[src/rtl/seq_detect_ff_if.sv]
`default_nettype none
// +--------------------------------------------------------------------+
// | seq_detect_ff_if : serial-bit / detection-status bundle            |
// | Rev 1.0                                                            |
// +--------------------------------------------------------------------+
interface seq_detect_ff_if #(
  parameter int CNT_W = 8
) ();
  logic             din;
  logic             en;
  logic             clr;
  logic             det;
  logic [CNT_W-1:0] count;
  logic             fill;

  modport master (
    output din,
    output en,
    output clr,
    input  det,
    input  count,
    input  fill
  );

  modport slave (
    input  din,
    input  en,
    input  clr,
    output det,
    output count,
    output fill
  );
endinterface
`default_nettype wire

[src/rtl/seq_detect_ff.sv]
`default_nettype none
// +--------------------------------------------------------------------+
// | seq_detect_ff : overlapping LEN-bit serial pattern detector with   |
// |                 saturating hit counter                             |
// | Rev 1.0                                                            |
// +--------------------------------------------------------------------+
module seq_detect_ff #(
  parameter int             LEN     = 4,
  parameter logic [LEN-1:0] PATTERN = 4'b1011,
  parameter int             CNT_W   = 8
) (
  input  logic              clk,
  input  logic              rst,
  seq_detect_ff_if.slave    bus
);

  localparam int                SEEN_W      = $clog2(LEN + 1);
  localparam logic [SEEN_W-1:0] C_SEEN_MAX  = SEEN_W'(LEN);
  localparam logic [SEEN_W-1:0] C_SEEN_LAST = SEEN_W'(LEN - 1);
  localparam logic [CNT_W-1:0]  C_CNT_MAX   = '1;

  logic [LEN-1:0]    hist_q, hist_d;
  logic [SEEN_W-1:0] seen_q, seen_d;
  logic              fill_q, fill_d;
  logic              det_q, det_d;
  logic [CNT_W-1:0]  count_q, count_d;

  logic [LEN-1:0]    w_shifted;
  logic              w_match;

  always_comb begin
    w_shifted = {hist_q[LEN-2:0], bus.din};
    hist_d    = hist_q;
    seen_d    = seen_q;
    det_d     = 1'b0;
    w_match   = 1'b0;
    count_d   = count_q;

    if (bus.en) begin
      hist_d = w_shifted;
      if (seen_q != C_SEEN_MAX) begin
        seen_d = seen_q + 1'b1;
      end
      // The bit being taken now is the LEN-th or later, so the window is fully real data.
      w_match = (w_shifted == PATTERN) && (seen_q >= C_SEEN_LAST);
      det_d   = w_match;
    end

    if (bus.clr) begin
      count_d = '0;
    end else if (w_match && (count_q != C_CNT_MAX)) begin
      count_d = count_q + 1'b1;
    end

    fill_d = (seen_d == C_SEEN_MAX);
  end

  always_ff @(posedge clk or posedge rst) begin
    if (rst) begin
      hist_q  <= '0;
      seen_q  <= '0;
      fill_q  <= 1'b0;
      det_q   <= 1'b0;
      count_q <= '0;
    end else begin
      hist_q  <= hist_d;
      seen_q  <= seen_d;
      fill_q  <= fill_d;
      det_q   <= det_d;
      count_q <= count_d;
    end
  end

  assign bus.det   = det_q;
  assign bus.count = count_q;
  assign bus.fill  = fill_q;

endmodule
`default_nettype wire
[src/flat_wrapper.sv]
// flat-port wrapper written by rule: the top's interface ports become plain ports
module seq_detect_ff_flat 
#(
  parameter int             LEN     = 4,
  parameter logic [LEN-1:0] PATTERN = 4'b1011,
  parameter int             CNT_W   = 8
)
  (clk, rst, bus_din, bus_en, bus_clr, bus_det, bus_count, bus_fill);
  seq_detect_ff_if #(.CNT_W(CNT_W)) bus_i ();
  input  logic clk;
  input  logic rst;
  input wire logic [$bits(bus_i.din)-1:0] bus_din;
  input wire logic [$bits(bus_i.en)-1:0] bus_en;
  input wire logic [$bits(bus_i.clr)-1:0] bus_clr;
  output wire logic [$bits(bus_i.det)-1:0] bus_det;
  output wire logic [$bits(bus_i.count)-1:0] bus_count;
  output wire logic [$bits(bus_i.fill)-1:0] bus_fill;
  assign bus_i.din = bus_din;
  assign bus_i.en = bus_en;
  assign bus_i.clr = bus_clr;
  assign bus_det = bus_i.det;
  assign bus_count = bus_i.count;
  assign bus_fill = bus_i.fill;
  seq_detect_ff #(.LEN(LEN), .PATTERN(PATTERN), .CNT_W(CNT_W)) u_core (.clk(clk), .rst(rst), .bus(bus_i));
endmodule
[config.mk]
export PLATFORM = ihp-sg13g2
export DESIGN_NAME = seq_detect_ff_flat
export DESIGN_NICKNAME = d
export VERILOG_FILES = /design/src/rtl/seq_detect_ff_if.sv /design/src/rtl/seq_detect_ff.sv /design/src/flat_wrapper.sv
export SDC_FILE = /design/constraint.sdc
export NUM_CORES = 1
export LEC_CHECK = 0
export BUFFER_PORTS_ARGS = -buffer_cell sg13g2_buf_2
export CAP_MARGIN = 20
export CORE_UTILIZATION = 28
export CTS_BUF_LIST = sg13g2_buf_16
export DETAILED_ROUTE_END_ITERATION = 6
export GPL_TIMING_DRIVEN = 1
export PLACE_DENSITY_LB_ADDON = 0.12
export SETUP_SLACK_MARGIN = 0.15
export SKIP_CTS_REPAIR_TIMING = 1
export SLEW_MARGIN = 20
export SYNTH_ARGS = -nofsm -noshare
export SYNTH_HDL_FRONTEND = slang
export SYNTH_SLANG_ARGS = --single-unit
[constraint.sdc]
create_clock -name clk -period 0.9 [get_ports clk]
set_input_delay 0.09 -clock clk [delete_from_list [all_inputs] [get_ports clk]]
set_output_delay 0.09 -clock clk [all_outputs]
set_load 0.02 [all_outputs]
Word-level counts from Yosys, hierarchy flattened
Cells that the tools add are included.
Widths: inputs -> output; s select.
Storage, ports and cells
  register bits: 16
  bits in latches: 0
  bits in writable memories: 0
  bits in read-only memories: 0
  input bits: 5
  output and inout bits: 10
  logic and storage cells: 20
  memories kept: 0
Operators by class
  add/sub/neg operators: 2
  multipliers: 0
  divide/modulo/power cells: 0
  order comparisons: 1
  equal/unequal tests: 4
  shift-type cells: 0
  mux-type cells: 5
  bitwise gates (word level): 0
  reductions and logical operators: 3
Operators with widths (number)
  $mux 8: 2
  $add 8x1->8 const B: 1
  $ne 8x8->1 const B: 1
  $mux 3: 2
  $eq 4x4->1 const B: 1
  $add 3x1->3 const B: 1
  $eq 3x3->1 const B: 1
  $ge 3x2->1 const B: 1
  $ne 3x3->1 const B: 1
  $logic_and 1x1->1: 2
  $reduce_bool 2->1: 1
  $mux 1: 1

Depth between registers and ports, before layout
Gate-level depths: netlist (run 1).
  word-level depth: 6
  mapped depth: 7
  gate-level depth less buffers: 5

Least setup slack after synthesis (run 1)
Ideal clock, no wire load.
  path type: register -> register
  start: reg u_core.count_q[1], in the netlist u_core.bus.count[1]
  end: reg u_core.count_q[6], in the netlist u_core.bus.count[6]
  setup time: 0.122 ns
  data arrival time: 0.939 ns
  data required time: 0.778 ns
  setup slack: -0.162 ns
  stages on the path, launching flop included: 5
  path buffers: 0
  clock period less this slack: 1.062 ns
  path through: dfrbpq_1 nand4_1 nor4_2 mux2_1 nor2b_1
On the way
  cells in the longest elaborated chain, start to end: 3
  elaborated cells on any way between the ends: 6
  those cells by class: 1 x add/sub; 1 x eq/ne; 2 x mux; 2 x reduce/logical
RTL lines
  start, declared: RTL line seq_detect_ff.sv:26  | logic [CNT_W-1:0] count_q, count_d;
  start signal, assigned: RTL line seq_detect_ff.sv:70  | count_q <= count_d;
  $add 8x1->8 or $ne 8x8->1 (tied branches): RTL line seq_detect_ff.sv:52, seq_detect_ff.sv:51
  $mux 8 or $logic_and 1x1->1 (tied branches): RTL line seq_detect_ff.sv:51  | end else if (w_match && (count_q != C_CNT_MAX)) begin
  $mux 8 or $reduce_bool 2->1 (tied branches)
Parallel ways exist; a longest one is shown, timed or not. The select of a mux whose other input is x is not followed.
A chain may end at the register's enable or synchronous reset.

Worst setup path in the final report (run 1)
  start: reg u_core.hist_q[1]
  end: reg u_core.count_q[0], in the netlist u_core.bus.count[0]
On the way
  cells in the longest elaborated chain, start to end: 5
RTL lines
  start, declared: RTL line seq_detect_ff.sv:22  | logic [LEN-1:0] hist_q, hist_d;
  start signal, assigned: RTL line seq_detect_ff.sv:66  | hist_q <= hist_d;
  $eq 4x4->1: RTL line seq_detect_ff.sv:45  | w_match = (w_shifted == PATTERN) && (seen_q >= C_SEEN_LAST);
  $logic_and 1x1->1: RTL line seq_detect_ff.sv:45
  $mux 1: RTL line seq_detect_ff.sv:39  | if (bus.en) begin
  $logic_and 1x1->1: RTL line seq_detect_ff.sv:51
  $reduce_bool 2->1 (no line)
Every way passes these cells.

==> results of run 1 <==
synth_stat cells:
cell type	instances
nand3b_1	1
dfrbpq_1	16
xnor2_1	2
buf_8	1
nand3_1	2
nor4_2	1
and4_1	1
inv_1	3
inv_4	1
mux2_1	6
nand2_2	1
nor2b_1	3
a21oi_1	6
nor3_1	2
o21ai_1	6
nand2_1	3
buf_4	1
nand4_1	4
nand2b_1	3
or3_1	3
or4_1	2
buf_1	1
nor2_1	5
per-stage QoR:
step,setup TNS [ps],instances
floorplan,-139.7,74
global placement,-140.3,116
detailed placement,-246.0,116
CTS,-301.3,124
global route,-676.6,129
finish,-167.0,129
power groups by stage:
stage,combinational (mW),clock (mW),sequential [mW]
after detailed placement,0.264,0,1.14
after floorplan,0.143,0,1.16
after global placement,0.264,0,1.14
final,0.352,1.10,1.14
after CTS,0.270,1.11,1.14
after global routing,0.392,1.15,1.15
cell type report:
cell class	count	area (um2)	share of cell area, %
Inverter	4	27.22	1.311
Multi-Input combinational cell	51	582.4	28.06
Timing Repair Buffer	50	420.9	20.28
Clock inverter	3	16.33	0.7867
Sequential cell	16	802.0	38.64
Clock buffer	5	226.8	10.93
critical path: stages, from the launching register on:
cell and delay [ps]:
dfrbpq_1 170, nand3b_1 110, or3_2 230, buf_2 110, or3_1 130, a21oi_1 70
routing by layer:
| metal | wire [um] | up-vias | share of wire, % | track usage (%) |
|---|---|---|---|---|
| Metal4 | 46 | 0 | 1.7 | 0 |
| Metal2 | 1413 | 300 | 52 | 8.936 |
| Metal3 | 1236 | 13 | 46 | 6.133 |
| Metal1 | - | 382 | - | - |
| Metal5 | 0 | - | 0 | 0 |
worst max-delay path by stage:
stage,from,endpoint,slack [ps]
floorplan,u_core.bus.count[0],u_core.bus.count[6],-50
global placement,u_core.hist_q[1],u_core.bus.count[0],-30
finish,u_core.hist_q[1],u_core.bus.count[0],-40
CTS,u_core.hist_q[1],u_core.bus.count[1],-70
global route,u_core.hist_q[1],u_core.bus.count[2],-100
detailed placement,u_core.hist_q[1],u_core.bus.count[1],-60
state kept, by name (all words and copies together), names as in the netlist:
name	flops
u_core.bus.count	8
u_core.hist_q	3
u_core.bus.det	1
u_core.seen_q	3
u_core.bus.fill	1
cell families after synthesis:
group,synth area share [%]
mux,7.653
compound gates,7.653
xor+xnor,2.041
simple gates,22.45
flops,55.10
buf+inv,5.102
==> out/results.ini, run 1 <==
[floorplan]
die_w_um = 106.3
die_area_mm2 = 0.01129
rows = 18
coreArea_mm2 = 0.004801
initial_core_util_pct = 29.63
io_pins = 15
die_h_um = 106.3
tap_cells = 0

[power_and_ir_drop]
p_clk_share_pct = 42.3
ir_worst_vdd_mv = 8.042
combPwrFrac_pct = 13.6
finalPower_mw = 2.594
p_leak_nw = 184.5
intPower_mw = 2.127
pwr-share-seq_pct = 44.1
switching_share_pct = 17.99
switchingPower_mw = 0.4665
power.density_mw_per_mm2 = 1250

[routing]
ant_nets = 0
wl_per_cell_um = 20.89
vias_per_cell = 5.388
dr.first_iter.drc_count = 37
dr.pass1.iters = 4
drcViolationCount = 0
num_vias = 695
finalWirelength_um = 2695

[yosys]
netlist_area_mm2 = 0.001422
yosysSeqAreaShare_pct = 55.10
synth.distinct_cells = 23
yosys.area.top_type_share_pct = 55.10
synth_area_leaders = dfrbpq_1, mux2_1, a21oi_1, o21ai_1, nand4_1
syn-mean-instance-area_um2 = 19.22
syn-num-nets = 79
syn_inst = 74
ys_seq_elements = 16
synth_top_cell_by_area = dfrbpq_1
yosys_warnings = 1

[grt]
grt_max_degree = 8
grt_usage_pct = 3.688
grt_overflow = 0
grt_pass1_vias = 723
grt_pass1_wl_um = 4291
antenna_found_initial = 0

[place]
dp_hpwl_um = 2005
preCtsSetupSlack_ps = -60.05
numPortBuffers = 14
gp_congestion = 0.4554
placed_area_mm2 = 0.001760

[timing]
max_freq_ghz = 1.067
slew_headroom_pct = 91.77
setup_slack_ps = -37.42
min_period_ps = 937.4
setup_viol = 6
fin_crit_sh_pct = 104.2
slew_violations = 0
tightest_slew_ps = 206.3
holdWs_ps = 114.7
hold_violations = 0
skew_ps = 1.376
rsz0062_at_grt = true
drv_fanout = 0

[hold_path]
hp-start = bus_clr
hp-class = primary input to register
whs_path_depth = 2
min_to = u_core.bus.count[0]

[layout]
nNetsFinal = 133
n_antenna_cell = 0
final_cell_mix = buf_1, buf_2, dfrbpq_2
drive_above_1_share_pct = 33.33
layout_commonest_cell = buf_1
area_growth_pct = 45.92
design_area_mm2 = 0.002076
fin_util_pct = 43.24
filler_cell_count = 293

[setup_path]
rr_worst_depth = 5
crit_required_ps = 910
path_class = register to register
rrSetupSlack_ps = -40
r2r_end = u_core.bus.count[0]
worstPathMaxFanout = 6
reg2reg_from = u_core.hist_q[1]
critPathCaptureType = register
startpoint_type = register
crit_arrival_ps = 950

[clock_network]
clk_pin_slew_ps = 20
cts-htree-levels = 2
clock_latency_ps = 130
clockBufferDepth = 2
cts_tree = done
root_buffer = buf_16
cts.sinks = 16
cts_buffers = 5

[outcome]
status = finished with violations
violations = negative setup slack

[job]
cap_violations = 0

Note: power is estimated with default switching activity, not from simulation.
==> run 2: changes to the inputs <==
--- a/config.mk
+++ b/config.mk
@@ -11,7 +11,7 @@
 export CTS_BUF_LIST = sg13g2_buf_16
 export DETAILED_ROUTE_END_ITERATION = 6
 export GPL_TIMING_DRIVEN = 1
-export PLACE_DENSITY_LB_ADDON = 0.12
+export PLACE_DENSITY = 0.52
 export SETUP_SLACK_MARGIN = 0.15
 export SKIP_CTS_REPAIR_TIMING = 1
 export SLEW_MARGIN = 20
==> out/results.ini, run 2 (synthesized netlist as in run 1, its figures left out) <==
[floorplan]
initial_core_util_pct = 29.63
die_h_um = 106.3
die_area_mm2 = 0.01129
die_w_um = 106.3
io_pins = 15
tap_cells = 0
rows = 18
coreArea_mm2 = 0.004801

[setup_path]
worstPathMaxFanout = 6
startpoint_type = register
crit_arrival_ps = 970
crit_required_ps = 900
critPathCaptureType = register
path_class = register to register

[timing]
drv_fanout = 0
min_period_ps = 964.0
setup_slack_ps = -64.04
max_freq_ghz = 1.037
final.setup.tns_ps = -293.9
setup_viol = 7
rsz0062_at_grt = true
slew_violations = 0
holdWs_ps = 113.8
tightest_slew_ps = 228.0
slew_headroom_pct = 90.91
fin_crit_sh_pct = 107.1
hold_violations = 0
skew_ps = 1.300

[job]
cap_violations = 0

[place]
preCtsSetupSlack_ps = -60.14
numPortBuffers = 14
dp_hpwl_um = 1973
gp_congestion = 0.4539

[routing]
dr.pass1.iters = 4
ant_nets = 0
num_vias = 680
vias_per_cell = 5.271
wl_per_cell_um = 20.12
dr.first_iter.drc_count = 31
drcViolationCount = 0
finalWirelength_um = 2595

[power_and_ir_drop]
combPwrFrac_pct = 12.2
finalPower_mw = 2.525
p_clk_share_pct = 42.6
pwr-share-seq_pct = 45.2
switching_share_pct = 17.28
ir_worst_vdd_mv = 11.68
intPower_mw = 2.088
p_leak_nw = 182.6
power.density_mw_per_mm2 = 1209
switchingPower_mw = 0.4363

[layout]
nNetsFinal = 133
largest_reg_flops = 8
layout_commonest_cell = buf_1
final_cell_mix = buf_1, buf_2, dfrbpq_2
n_antenna_cell = 0
area_growth_pct = 46.81
drive_above_1_share_pct = 34.11

[grt]
antenna_found_initial = 0
grt_pass1_wl_um = 4269
grt_usage_pct = 3.603
grt_pass1_vias = 694
grt_max_degree = 9
grt_overflow = 0

[outcome]
violations = negative setup slack
status = finished with violations

[clock_network]
cts.sinks = 16
clk_pin_slew_ps = 20
clock_latency_ps = 130
cts_tree = done
clockBufferDepth = 2
cts-htree-levels = 2
cts_buffers = 5
root_buffer = buf_16

[hold_path]
hp-class = primary input to register

==> run 2: cell types whose count changed in the layout (fill, tap and decap cells not counted) <==
cell / delta
buf_1: +2
a21oi_2: +1
buf_2: -2
nor2_1: -1
nor3_2: +1
nor2_2: +1
nor3_1: -1
a21oi_1: -1
==> run 2: cell type report <==
| type | count | area, um2 |
|---|---|---|
| fillers | 302 | 2713 |
| flip-flops and latches | 16 | 802.0 |
| multi-input cells | 51 | 598.8 |
| repair buffers | 50 | 417.3 |
| clock buffers | 5 | 226.8 |
| inverters | 4 | 27.22 |
| clock inverters | 3 | 16.33 |
==> run 2: power groups by stage <==
stage                     Combinational [mW]  Sequential, mW  Clock, mW
after detailed placement               0.260            1.14          0
after global routing                   0.346            1.15       1.12
after CTS                              0.260            1.14       1.09
after floorplan                        0.143            1.16          0
final                                  0.308            1.14       1.08
after global placement                 0.254            1.14          0
==> run 2: critical path, stage by stage, from the launching register on <==
cell	delay, ps
dfrbpq_1	170
nand3b_1	110
or3_2	250
buf_8	110
or4_1	150
o21ai_1	40
==> run 2: layer usage <==
layer	wire length, um	GRT usage, %	up-vias
Metal5	0	0	-
Metal4	13	0	0
Metal3	1103	5.110	2
Metal2	1477	9.895	294
Metal1	-	-	384
==> run 2: through the flow <==
| step | cells | cell area [um2] | util, % |
|---|---|---|---|
| final | 129 | 2088 | 43.50 |
| after global routing | 129 | 2088 | 43.50 |
| after CTS | 123 | 1996 | 41.57 |
| after detailed placement | 115 | 1753 | 36.51 |
| after global placement | 115 | 1753 | 36.51 |
| after floorplan | 74 | 1452 | - |
==> run 2: worst paths after layout <==
| path | depth (start not counted) | start | end | slack [ps] |
|---|---|---|---|---|
| worst max-delay path | 5 | u_core.hist_q[1] | u_core.bus.count[3] | -60 |
| worst min-delay path | 2 | bus_clr | u_core.bus.count[1] | 110 |
| worst max register to register | 5 | u_core.hist_q[1] | u_core.bus.count[3] | -60 |
| worst min register to register | 3 | u_core.bus.count[7] | u_core.bus.count[7] | 370 |
| max in group asynchronous | 3 | rst | u_core.bus.count[3] | 460 |
| min in group asynchronous | 3 | rst | u_core.bus.count[7] | 410 |
==> run 3: changes to the inputs <==
--- a/config.mk
+++ b/config.mk
@@ -12,6 +12,7 @@
 export DETAILED_ROUTE_END_ITERATION = 6
 export GPL_TIMING_DRIVEN = 1
 export PLACE_DENSITY = 0.52
+export REMOVE_ABC_BUFFERS = 1
 export SETUP_SLACK_MARGIN = 0.15
 export SKIP_CTS_REPAIR_TIMING = 1
 export SLEW_MARGIN = 20
==> out/results.ini, run 3 (synthesized netlist as in run 1, its figures left out) <==
[hold_path]
whs_path_depth = 2
hp-class = primary input to register
hp-start = bus_clr

[setup_path]
slowest_stage = or3_2
max_stage_delay_ps = 220
cp-startpoint = u_core.hist_q[1]
critPathBufInv = 1
cp.depth = 5
crit_chain = nand3b_1, or3_2, buf_4, or3_1, a21oi_1
rrSetupSlack_ps = -80
worstPathMaxFanout = 6
crit_arrival_ps = 980
crit_required_ps = 900
startpoint_type = register
critPathCaptureType = register
critical_path.top_delay_family = simple AND/OR/NAND/NOR gates
endpoint = u_core.bus.count[1]
path_class = register to register
r2r_end = u_core.bus.count[1]
reg2reg_from = u_core.hist_q[1]
rr_worst_depth = 5

[place]
dp_cells = 114
gp_congestion = 0.4723
numPortBuffers = 14
dp_hpwl_um = 2025
preCtsSetupSlack_ps = -78.00

[clock_network]
clk_pin_slew_ps = 20
clockBufferDepth = 2
root_buffer = buf_16
cts_buffers = 5
cts-htree-levels = 2
cts.sinks = 16
clock_latency_ps = 130
cts_tree = done

[layout]
layout_commonest_cell = buf_1
filler_cell_count = 306
fin_util_pct = 41.72
drive_above_1_share_pct = 24.39
n_antenna_cell = 0
fin_cells = 123
final_cell_mix = buf_1, buf_2, dfrbpq_1
nNetsFinal = 130
area_growth_pct = 40.82
largest_reg_flops = 8

[job]
cap_violations = 0

[timing]
fin_crit_sh_pct = 108.5
tightest_slew_ps = 244.1
skew_ps = 0.6225
max_freq_ghz = 1.024
final.setup.tns_ps = -327.1
setup_slack_ps = -76.89
setup_viol = 7
rsz0062_at_grt = true
hold_violations = 0
slew_violations = 0
min_period_ps = 976.9
slew_headroom_pct = 90.27
drv_fanout = 0

[floorplan]
rows = 18
die_h_um = 106.3
die_area_mm2 = 0.01129
die_w_um = 106.3
tap_cells = 0
coreArea_mm2 = 0.004801
io_pins = 15
initial_core_util_pct = 29.63

[power_and_ir_drop]
switchingPower_mw = 0.4242
p_leak_nw = 185.7
ir_worst_vdd_mv = 8.389
finalPower_mw = 2.494
combPwrFrac_pct = 12.7
intPower_mw = 2.069
power.density_mw_per_mm2 = 1245
p_clk_share_pct = 42.1
switching_share_pct = 17.01
pwr-share-seq_pct = 45.2

[grt]
grt_pass1_wl_um = 4183
antenna_found_initial = 0
grt_usage_pct = 3.584
grt_overflow = 0
grt_max_degree = 9
grt_pass1_vias = 680

[routing]
num_vias = 659
dr.first_iter.drc_count = 40
wl_metal4_um = 2
wl_metal2_um = 1482
wl_per_cell_um = 20.93
vias_per_cell = 5.358
wl_metal3_um = 1090
ant_nets = 0
drcViolationCount = 0
dr.pass1.iters = 2
finalWirelength_um = 2575

[outcome]
violations = negative setup slack
status = finished with violations

==> run 3: cell type report <==
cell class	instances	area [um2]	share of cell area (%)
inverters	4	27.22	1.359
multi-input cells	51	578.8	28.89
repair buffers	47	384.7	19.20
clock buffers	5	226.8	11.32
flip-flops and latches	16	785.6	39.22
==> run 3: metrics by stage <==
step / hold slack (ps) / cell area (um2)
floorplan: 142.7 / 1377
global placement: 261.1 / 1729
detailed placement: 264.0 / 1729
CTS: 126.1 / 1956
global route: 131.5 / 2003
finish: 128.6 / 2003
==> run 3: power by group through the flow <==
| stage | Combinational, mW | Sequential (mW) | Clock (mW) |
|---|---|---|---|
| 3_3_place_gp | 0.264 | 1.13 | 0 |
| 6_report | 0.316 | 1.13 | 1.05 |
| 2_1_floorplan | 0.127 | 1.16 | 0 |
| 3_5_place_dp | 0.272 | 1.13 | 0 |
| 5_1_grt | 0.353 | 1.14 | 1.10 |
| 4_1_cts | 0.273 | 1.13 | 1.06 |
==> run 3: worst min path at each step <==
stage,end,slack [ps]
floorplan,u_core.bus.count[0],140
global placement,u_core.bus.count[6],260
detailed placement,u_core.bus.count[6],260
CTS,u_core.bus.count[6],130
global route,u_core.bus.count[6],130
finish,u_core.bus.count[6],130
==> run 3: per-layer routing <==
layer   GRT usage, %  part of all wire, %
Metal5             0                    0
Metal4             0                0.078
Metal3         5.407                   42
Metal2         9.416                   58
==> run 3: worst register-to-register path, stage delays in order (launching register included) <==
cell      delay (ps)
dfrbpq_1         170
nand3b_1         110
or3_2            220
buf_4            110
or3_1            150
a21oi_1           90
